--- src/rtl/lsu_mem_master_pkg.sv ---
// Shared definitions for the load/store memory master: size encodings,
// the load tag layout and the byte-lane helper functions.
package lsu_mem_master_pkg;

  typedef enum logic [1:0] {
    LSU_SZ_B   = 2'd0,
    LSU_SZ_H   = 2'd1,
    LSU_SZ_W   = 2'd2,
    LSU_SZ_RSV = 2'd3
  } lsu_size_e;

  // Tag kept per outstanding load: lane offset, access size, sign-extend flag
  typedef struct packed {
    logic [1:0] offset;
    lsu_size_e  size;
    logic       sign;
  } lsu_tag_t;

  localparam int LSU_TAG_W = $bits(lsu_tag_t);

  // Reserved size is always treated as misaligned
  function automatic logic is_misaligned(input lsu_size_e size, input logic [1:0] offset);
    case (size)
      LSU_SZ_B: is_misaligned = 1'b0;
      LSU_SZ_H: is_misaligned = offset[0];
      LSU_SZ_W: is_misaligned = (offset != 2'b00);
      default:  is_misaligned = 1'b1;
    endcase
  endfunction

  function automatic logic [3:0] byte_enables(input lsu_size_e size, input logic [1:0] offset);
    case (size)
      LSU_SZ_B: byte_enables = 4'b0001 << offset;
      LSU_SZ_H: byte_enables = 4'b0011 << offset;
      LSU_SZ_W: byte_enables = 4'hF;
      default:  byte_enables = 4'h0;
    endcase
  endfunction

  // Replicate right-justified store data onto every lane it could land in
  function automatic logic [31:0] replicate_wdata(input lsu_size_e size, input logic [31:0] data);
    case (size)
      LSU_SZ_B: replicate_wdata = {4{data[7:0]}};
      LSU_SZ_H: replicate_wdata = {2{data[15:0]}};
      default:  replicate_wdata = data;
    endcase
  endfunction

  // Shift the addressed lane down to bit 0, then zero/sign extend
  function automatic logic [31:0] align_extend(input logic [31:0] data, input lsu_tag_t tag);
    logic [31:0] shifted;
    shifted = data >> {tag.offset, 3'b000};
    case (tag.size)
      LSU_SZ_B: align_extend = {{24{tag.sign & shifted[7]}}, shifted[7:0]};
      LSU_SZ_H: align_extend = {{16{tag.sign & shifted[15]}}, shifted[15:0]};
      default:  align_extend = shifted;
    endcase
  endfunction

endpackage

--- src/rtl/lsu_mem_master_sync_fifo.sv ---
// Small synchronous FIFO with asynchronous active-low reset. Push is ignored
// when full and pop when empty; a simultaneous push and pop both take effect.
module sync_fifo #(
  parameter int WIDTH = 5,
  parameter int DEPTH = 4
) (
  input  logic             clk,
  input  logic             rst_n,
  input  logic             push,
  input  logic [WIDTH-1:0] push_data,
  input  logic             pop,
  output logic [WIDTH-1:0] pop_data,
  output logic             full,
  output logic             empty
);

  localparam int PTR_W = (DEPTH > 1) ? $clog2(DEPTH) : 1;
  localparam int CNT_W = $clog2(DEPTH + 1);
  localparam logic [PTR_W-1:0] LAST_PTR = PTR_W'(DEPTH - 1);
  localparam logic [CNT_W-1:0] FULL_CNT = CNT_W'(DEPTH);

  logic [WIDTH-1:0] store [DEPTH];
  logic [PTR_W-1:0] wr_ptr;
  logic [PTR_W-1:0] rd_ptr;
  logic [CNT_W-1:0] count;
  logic             do_push;
  logic             do_pop;

  assign full     = (count == FULL_CNT);
  assign empty    = (count == '0);
  assign do_push  = push & ~full;
  assign do_pop   = pop & ~empty;
  assign pop_data = store[rd_ptr];

  // Storage array, written only on an effective push
  always_ff @(posedge clk) begin
    if (do_push) store[wr_ptr] <= push_data;
  end

  // Pointers and occupancy; wrap explicitly so non-power-of-two depths work
  always_ff @(posedge clk or negedge rst_n) begin
    if (!rst_n) begin
      wr_ptr <= '0;
      rd_ptr <= '0;
      count  <= '0;
    end else begin
      if (do_push) wr_ptr <= (wr_ptr == LAST_PTR) ? '0 : wr_ptr + PTR_W'(1);
      if (do_pop)  rd_ptr <= (rd_ptr == LAST_PTR) ? '0 : rd_ptr + PTR_W'(1);
      case ({do_push, do_pop})
        2'b10:   count <= count + CNT_W'(1);
        2'b01:   count <= count - CNT_W'(1);
        default: count <= count;
      endcase
    end
  end

endmodule

--- src/rtl/lsu_mem_master.sv ---
// Load/store initiator for the byte-enabled data memory: decodes requests into
// registered one-cycle strobes, tracks outstanding loads in a tag FIFO and
// aligns/extends the returned read data in issue order.
module lsu_mem_master
  import lsu_mem_master_pkg::*;
#(
  parameter int DM_AW           = 10,
  parameter int DM_DW           = 32,
  parameter int MAX_OUTSTANDING = 4
) (
  input  logic             clk,
  input  logic             rst_n,
  input  logic             req_vld,
  output logic             req_rdy,
  input  logic             req_wr,
  input  logic [1:0]       req_size,
  input  logic             req_signed,
  input  logic [DM_AW-1:0] req_addr,
  input  logic [DM_DW-1:0] req_wdata,
  output logic [DM_AW-1:0] mem_addr,
  output logic [3:0]       mem_be,
  output logic [DM_DW-1:0] mem_wdata,
  output logic             mem_wr_en,
  output logic             mem_rd_en,
  input  logic [DM_DW-1:0] mem_rdata,
  input  logic             mem_rdata_vld,
  output logic             rsp_vld,
  output logic [DM_DW-1:0] rsp_data,
  output logic             misalign_err,
  output logic             proto_err
);

  lsu_size_e  size;
  logic [1:0] offset;
  logic       misaligned;
  logic       accept;
  logic       push;
  logic       pop;
  logic       fifo_full;
  logic       fifo_empty;
  lsu_tag_t   push_tag;
  lsu_tag_t   pop_tag;

  assign size       = lsu_size_e'(req_size);
  assign offset     = req_addr[1:0];
  assign misaligned = is_misaligned(size, offset);
  assign req_rdy    = ~fifo_full;
  assign accept     = req_vld & req_rdy;
  assign push       = accept & ~req_wr & ~misaligned;
  assign pop        = mem_rdata_vld & ~fifo_empty;

  assign push_tag.offset = offset;
  assign push_tag.size   = size;
  assign push_tag.sign   = req_signed;

  sync_fifo #(
    .WIDTH (LSU_TAG_W),
    .DEPTH (MAX_OUTSTANDING)
  ) u_tag_fifo (
    .clk       (clk),
    .rst_n     (rst_n),
    .push      (push),
    .push_data (push_tag),
    .pop       (pop),
    .pop_data  (pop_tag),
    .full      (fifo_full),
    .empty     (fifo_empty)
  );

  // Memory-side register stage: strobes live for exactly one cycle after accept
  always_ff @(posedge clk or negedge rst_n) begin
    if (!rst_n) begin
      mem_addr     <= '0;
      mem_be       <= '0;
      mem_wdata    <= '0;
      mem_wr_en    <= 1'b0;
      mem_rd_en    <= 1'b0;
      misalign_err <= 1'b0;
    end else begin
      mem_wr_en    <= accept & req_wr & ~misaligned;
      mem_rd_en    <= accept & ~req_wr & ~misaligned;
      misalign_err <= accept & misaligned;
      if (accept) begin
        mem_addr  <= req_addr;
        mem_be    <= misaligned ? 4'h0 : byte_enables(size, offset);
        mem_wdata <= replicate_wdata(size, req_wdata);
      end
    end
  end

  // Response stage: align/extend popped data; flag returns with nothing outstanding
  always_ff @(posedge clk or negedge rst_n) begin
    if (!rst_n) begin
      rsp_vld   <= 1'b0;
      rsp_data  <= '0;
      proto_err <= 1'b0;
    end else begin
      rsp_vld <= pop;
      if (pop) rsp_data <= align_extend(mem_rdata, pop_tag);
      if (mem_rdata_vld & fifo_empty) proto_err <= 1'b1;
    end
  end

endmodule

--- config.mk ---
export PLATFORM = ihp-sg13g2
export DESIGN_NAME = lsu_mem_master
export DESIGN_NICKNAME = d
export VERILOG_FILES = /design/src/rtl/lsu_mem_master_pkg.sv /design/src/rtl/lsu_mem_master_sync_fifo.sv /design/src/rtl/lsu_mem_master.sv
export SDC_FILE = /design/constraint.sdc
export NUM_CORES = 1
export LEC_CHECK = 0
export ABC_AREA = 1
export BUFFER_PORTS_ARGS = -buffer_cell sg13g2_buf_2
export CORE_MARGIN = 24
export CORE_UTILIZATION = 35
export DETAILED_ROUTE_END_ITERATION = 8
export SETUP_SLACK_MARGIN = 0.15
export SLEW_MARGIN = 20
export SYNTH_ARGS = -nofsm -noshare
export SYNTH_HDL_FRONTEND = slang
export SYNTH_SLANG_ARGS = --single-unit
--- constraint.sdc ---
create_clock -name clk -period 1.7 [get_ports clk]
set_clock_uncertainty 0.2 [all_clocks]
set_input_delay 0.17 -clock clk [delete_from_list [all_inputs] [get_ports clk]]
set_output_delay 0.17 -clock clk [all_outputs]
set_load 0.1 [all_outputs]
==> flow_summary_export.csv, run 1 <==
group,metric,value,unit
yosys,ys_seq_area_frac,0.5302,
timing,tightest_slew,397.5,ps
clocking,clockBufferDepth,2,
run_status,violations,"fanout limit",
timing,fin_crit,1490,ps
drt,wl_per_cell,26.28,um
yosys,syn_area,0.01016,mm^2
power_and_ir_drop,switching_share,0.4086,
drt,drtAntennaViolNets,0,
power_and_ir_drop,power,14.10,mW
die,tap_cells,0,
die,die_y,218.4,um
placed_design,place_congestion,0.5935,
power_and_ir_drop,p_switching,5.762,mW
yosys,yosysWarningCount,1,
clocking,clk_latency,300,ps
clocking,numCtsBuffers,17,
clocking,clock_sinks,110,
die,pin_count,166,
worst_setup_path,crit_path_end_kind,"flip-flop",
drt,drc,0,
clocking,path_clk_slew,30,ps
drt,drt-total-wl,25370,um
grt,grt_max_degree,17,
layout,diodes,0,
drt,vias,5276,
run,drv_cap,0,
placed_design,io_buffer_count,165,
placed_design,hpwl,19760,um
worst_setup_path,crit_type,"reg -> reg",
yosys,synthTopCellsByArea,"dfrbpq_1 (53%), nand2_1 (9.9%), mux2_1 (5.9%)",
power_and_ir_drop,intPower,8.338,mW
power_and_ir_drop,powerDensity,996.9,mW/mm^2
grt,track_usage,0.07067,
yosys,synth.avg_cell_area,15.96,um^2
timing,setup_violations,0,
worst_setup_path,cp_max_fo,8,
yosys,synth_area_leader_cell,"dfrbpq_1",
die,core_area,0.02834,mm^2
grt,grt_pass1_vias,5559,
timing,hold_violations,0,
timing,fin_tns_setup,0,ps
timing,rsz0062_at_grt,"yes",
power_and_ir_drop,p_leak,1004,nW
layout,drive_gt1_frac,0.2601,
placed_design,dpl_worst_slack,102.2,ps
timing,drv_slew,0,
yosys,ys_ff_latch,110,
worst_setup_path,worstPathRequired,1680,ps
power_and_ir_drop,p_comb_frac,0.469,
die,die-area,0.04771,mm^2
grt,grt_pass1_wl,38220,um
drt,avgViaCountPerCell,5.467,
die,start_util,0.3586,
power_and_ir_drop,seqPwrFrac,0.380,
power_and_ir_drop,ir_worst_vdd,24.70,mV
die,die_w,218.4,um
run_status,status,"finished with violations",
grt,antenna_found_initial,0,
drt,first_pass_iters,4,
yosys,syn_inst,637,
timing,fin_crit_sh,0.8766,
timing,maxSlewHeadroom,0.8415,
worst_setup_path,cp.arrival,1470,ps
timing,fmax,0.6710,GHz
clocking,htree_levels,4,
layout,final_nets,1047,
grt,gr-total-overflow,0,
timing,fanout_violations,1,
worst_hold_path,hp-class,"in -> reg",
die,fp-row-count,44,
yosys,synthDominantCellAreaShare,0.5302,
power_and_ir_drop,pwr-share-clk,0.151,
clocking,cts_root_buffer,"buf_8",
layout,final_util,0.4991,
layout,design_area,0.01415,mm^2
drt,drtIter0Drc,283,
worst_setup_path,start_kind,"flip-flop",
yosys,yosysUniqueCellTypes,27,
timing,fin_ws,209.8,ps
layout,area_delta_synth_final,39.16,%
layout,n_fill_cell,1599,
clocking,cts_tree,"built",
placed_design,postPlaceCellArea,0.01206,mm^2
-- metal layers --
| metal | vias to the layer above | share of wire | GRT usage | wire [um] |
|---|---|---|---|---|
| Metal4 | 0 | 0.020 | 0.0005516 | 504 |
| Metal3 | 114 | 0.53 | 0.1348 | 13490 |
| Metal1 | 2789 | - | - | - |
| Metal5 | - | 0 | 0 | 0 |
| Metal2 | 2373 | 0.45 | 0.1478 | 11370 |
-- final cells by class --
| type | instances | area (um^2) | area share |
|---|---|---|---|
| Clock buffer | 17 | 749.3 | 0.05298 |
| Clock inverter | 2 | 10.89 | 0.0007696 |
| Inverter | 50 | 303.0 | 0.02142 |
| Multi-Input combinational cell | 440 | 4126 | 0.2917 |
| Sequential cell | 110 | 5391 | 0.3811 |
| Tie cell | 20 | 145.2 | 0.01026 |
| Timing Repair Buffer | 326 | 3420 | 0.2418 |
-- through the flow --
| step | hold slack [ps] | instances |
|---|---|---|
| floorplan | 60.13 | 656 |
| global placement | 76.30 | 864 |
| detailed placement | 79.70 | 864 |
| CTS | 1.960 | 957 |
| global route | 12.00 | 965 |
| finish | 17.42 | 965 |
-- cells in the mapped netlist (all sizes together) --
library cell	number
dfrbpq	110
and2	2
a21oi	45
nor3	3
xor2	1
xnor2	4
nand2	144
buf	36
a22oi	8
nor2	38
a21o	1
nor2b	34
nand2b	28
inv	50
o21ai	60
tiehi	1
nand3	39
mux2	33
-- critical path: stages, from the launching register on --
cell	delay [ps]
dfrbpq_2	210
inv_4	40
nand2_1	30
nand3_1	120
nand2_2	70
buf_2	130
buf_1	160
nand2_1	80
o21ai_1	80
a21oi_1	100
nor2b_1	90
nor2b_1	50
-- timing repair --
| item | in CTS | in global routing |
|---|---|---|
| gates resized for setup | 2 | 23 |
| pin swaps | 2 | 5 |
| hold endpoints to repair | 71 | 0 |
| setup buffers | 3 | 8 |
| hold buffers | 71 | 0 |
| endpoints found under the setup margin | 19 | 71 |
-- flip-flops by register name, summed over array words and instances, names as in the netlist --
signal             flops
u_tag_fifo.count       3
mem_rd_en              1
u_tag_fifo.rd_ptr      2
mem_be                 4
misalign_err           1
mem_wr_en              1
rsp_vld                1
rsp_data              32
u_tag_fifo.store      20
proto_err              1
mem_addr              10
u_tag_fifo.wr_ptr      2
mem_wdata             32
-- kinds of logic after synthesis --
family	after synthesis	synth area share
AND/OR/NAND/NOR	288	0.2342
AO/OA/AOI/OAI	114	0.1035
flip-flops	110	0.5302
buffers and inverters	86	0.06534
multiplexers	33	0.05891
XOR/XNOR	5	0.007141
other	1	0.0007141
-- final timing paths --
kind                                      start       endpoint  slack (ps)  cells past startpoint
min reg2reg                           proto_err      proto_err          90                      1
min in group asynchronous                 rst_n  mem_wdata[25]         280                      2
min                               mem_rdata[14]    rsp_data[6]          20                      5
max reg2reg                u_tag_fifo.rd_ptr[0]   rsp_data[19]         210                     11
max in group asynchronous                 rst_n   rsp_data[11]         560                      4
max                        u_tag_fifo.rd_ptr[0]   rsp_data[19]         210                     11
-- cells in the final DEF, fill, tap and decap left out, drive strengths merged, types with 28 or more instances in the layout --
cell,count
buf,272
nand2,144
dfrbpq,110
dlygate4sd3,71
o21ai,60
inv,52
a21oi,45
nand3,39
nor2,38
nor2b,34
mux2,33
nand2b,28
-- power groups by stage --
stage | combinational [mW] | clock [mW] | sequential, mW
floorplan | 2.44 | 0 | 7.86
finish | 6.61 | 2.13 | 5.36
global placement | 6.28 | 0 | 5.38
CTS | 6.53 | 2.18 | 5.37
global route | 7.05 | 2.27 | 5.46
detailed placement | 6.33 | 0 | 5.38
No activity file was read; power rests on OpenSTA's default activity.
==> run 2, diff against run 1 <==
Settings changed: ABC_AREA 1 to not set, GPL_ROUTABILITY_DRIVEN set to 0.
==> run 2 against run 1 <==
Against the previous run:
- the run still ends with fanout limit unresolved
- setup slack worse by 120 ps
- cell area down 1.3%
- utilization rose by 1.3 points
- die area decreased by 2.6%
- critical path depth down 5
- sequential cell count did not move
- sequential share of layout area rose by 0.52 points
- combinational power decreased by 29%
==> flow_summary_export.csv, run 2 <==
group,metric,value,unit
timing,fmax,0.6229,GHz
drt,drtAntennaViolNets,0,
layout,drive_gt1_frac,0.2763,
grt,grt_pass1_wl,36910,um
timing,fin_crit_sh,0.9443,
layout,final_cell_mix,"buf_2 (177), dfrbpq_1 (109), buf_1 (77)",
grt,gr-total-overflow,0,
clocking,clockBufferDepth,2,
die,die_w,215.6,um
yosys,synthMuxAreaShare,0.1818,
clocking,clock_sinks,110,
die,fp-row-count,43,
run_status,violations,"fanout limit",
layout,final_util,0.5125,
drt,drc,0,
layout,largestRegisters,"mem_wdata: 32 flops, rsp_data: 32 flops, u_tag_fifo.store: 20 flops",
grt,grt_pass1_vias,5043,
drt,drt-total-wl,24930,um
drt,wl_metal4,541,um
timing,drv_slew,0,
yosys,synth.avg_cell_area,20.57,um^2
timing,rsz0062_at_grt,"yes",
worst_setup_path,crit_path_end_kind,"flip-flop",
worst_setup_path,cp.arrival,1590,ps
timing,fin_crit,1605,ps
yosys,yosysUniqueCellTypes,33,
yosys,synthDominantCellAreaShare,0.5482,
clocking,path_clk_slew,30,ps
timing,fin_tns_setup,0,ps
timing,hold_violations,0,
clocking,cts_root_buffer,"buf_8",
yosys,yosys_most_used_dff,"dfrbpq_1",
placed_design,io_buffer_count,165,
worst_setup_path,crit_type,"reg -> reg",
yosys,synth_compound_area_frac,0.1234,
grt,antenna_found_initial,0,
power_and_ir_drop,ir_worst_vdd,10.69,mV
worst_setup_path,worstPathRequired,1680,ps
die,core_area,0.02723,mm^2
yosys,synth_area_leader_cell,"dfrbpq_1",
layout,diodes,0,
worst_setup_path,start_kind,"flip-flop",
timing,tightest_slew,293.1,ps
drt,first_pass_iters,4,
layout,final_nets,887,
run,drv_cap,0,
die,die_y,215.6,um
yosys,synth_comb_area_leader,"multiplexers",
power_and_ir_drop,powerDensity,842.0,mW/mm^2
clocking,htree_levels,4,
yosys,ys_ff_latch,110,
drt,vias,4729,
drt,drtIter0Drc,198,
timing,fin_hold_ws,36.74,ps
timing,fanout_violations,1,
yosys,synthTopCellsByArea,"dfrbpq_1 (55%), mux2_1 (14%), o21ai_1 (4.8%)",
clocking,numCtsBuffers,17,
layout,area_delta_synth_final,41.95,%
power_and_ir_drop,p_leak,948.7,nW
die,start_util,0.3610,
layout,n_fill_cell,1486,
yosys,syn_inst,478,
run_status,status,"finished with violations",
yosys,yosys-top-cells-count,"dfrbpq_1 (110), mux2_1 (76), o21ai_1 (52)",
yosys,ys_seq_area_frac,0.5482,
grt,track_usage,0.07102,
die,tap_cells,0,
timing,setup_violations,0,
grt,grt_max_degree,17,
yosys,yosysMostFrequentCell,"dfrbpq_1",
placed_design,hpwl,19250,um
yosys,synth_xor_area_frac,0.01034,
yosys,synth-simple-area-share,0.08510,
die,pin_count,166,
drt,wl_metal3,10860,um
drt,avgViaCountPerCell,5.781,
drt,metal2Wirelength,13530,um
clocking,clk_latency,300,ps
yosys,syn_area,0.009830,mm^2
drt,wl_per_cell,30.48,um
yosys,yosysWarningCount,1,
worst_setup_path,cp_max_fo,7,
worst_hold_path,hp-class,"in -> async",
clocking,cts_tree,"built",
layout,final_common_cell,"buf_2",
die,die-area,0.04648,mm^2
timing,maxSlewHeadroom,0.8831,
[run 2: cell count changes in the layout (fill, tap and decap cells not counted), sizes merged, moves of 12 or more]
cell / change
a21oi: -13
a22oi: +18
buf: +12
inv: -41
mux2: +52
nand2: -109
nand2b: -17
nand3: -37
nor2: -30
nor2b: -15
[run 2: power breakdown]
| group | switching, mW | internal (mW) |
|---|---|---|
| registers | 0.302 | 4.51 |
| logic | 2.79 | 1.89 |
| clock network | 0.759 | 1.50 |
[run 2: layer usage]
layer   vias up  share of wire  track usage
Metal1     2450              -            -
Metal4        2          0.022     0.001541
Metal3       94           0.44       0.1131
Metal5        -        0.00016            0
Metal2     2183           0.54       0.1765
[run 2: path summary, 6_finish.rpt]
| check | start | end | slack [ps] | depth (start not counted) |
|---|---|---|---|---|
| setup / recovery | u_tag_fifo.rd_ptr[0] | rsp_data[8] | 90 | 6 |
| hold / removal | rst_n | mem_addr[3] | 40 | 2 |
| setup reg to reg | u_tag_fifo.rd_ptr[0] | rsp_data[8] | 90 | 6 |
| hold reg to reg | mem_wdata[13] | mem_wdata[13] | 80 | 2 |
| max in group asynchronous | rst_n | rsp_data[15] | 900 | 3 |
| min in group clk | mem_rdata[3] | rsp_data[3] | 40 | 4 |
[run 2: logic make-up (layout without fill, tap and decap cells)]
kind of cell / Yosys count / count (layout)
DFF: 110 / 110
xor gates and xnor gates: 7 / 7
other: 1 / 20
AOI/OAI and AO/OA: 123 / 123
and+or+nand+nor: 96 / 96
muxes: 91 / 91
buffers and inverters: 50 / 371
[run 2: area by class of cell]
cell class              instances  area, um^2  area share
clock buffers                  30       843.7     0.06046
flip-flops and latches        110        5391      0.3863
multi-input cells             317        3959      0.2837
tie cells                      20       145.2     0.01040
inverters                       9       50.80    0.003641
repair buffers                330        3554      0.2547
clock inverters                 2       10.89   0.0007801
[run 2: critical path, stage by stage, from the launching register on]
cell and delay, ps:
dfrbpq_2 220, mux4_1 300, mux4_1 250, nand4_1 210, buf_2 180, o21ai_1 50, a21o_1 90
[run 2: stage by stage]
| step | setup slack [ps] | area (um^2) | total power, mW | cells |
|---|---|---|---|---|
| detailed placement | 25.32 | 11620 | 9.174 | 693 |
| global placement | 53.45 | 11620 | 9.086 | 693 |
| floorplan | 153.7 | 9970 | 8.387 | 497 |
| CTS | 125.8 | 13810 | 11.68 | 809 |
| global route | 27.15 | 13950 | 12.18 | 818 |
| finish | 94.66 | 13950 | 11.75 | 818 |
[run 2: what timing repair did]
action / 4_1_cts / 5_1_grt
setup endpoints to repair: 31 / 66
hold endpoints to repair: 78 / 0
pin swaps: 3 / 7
hold buffers: 76 / 0
resized for setup: 7 / 15
setup buffers: 8 / 9
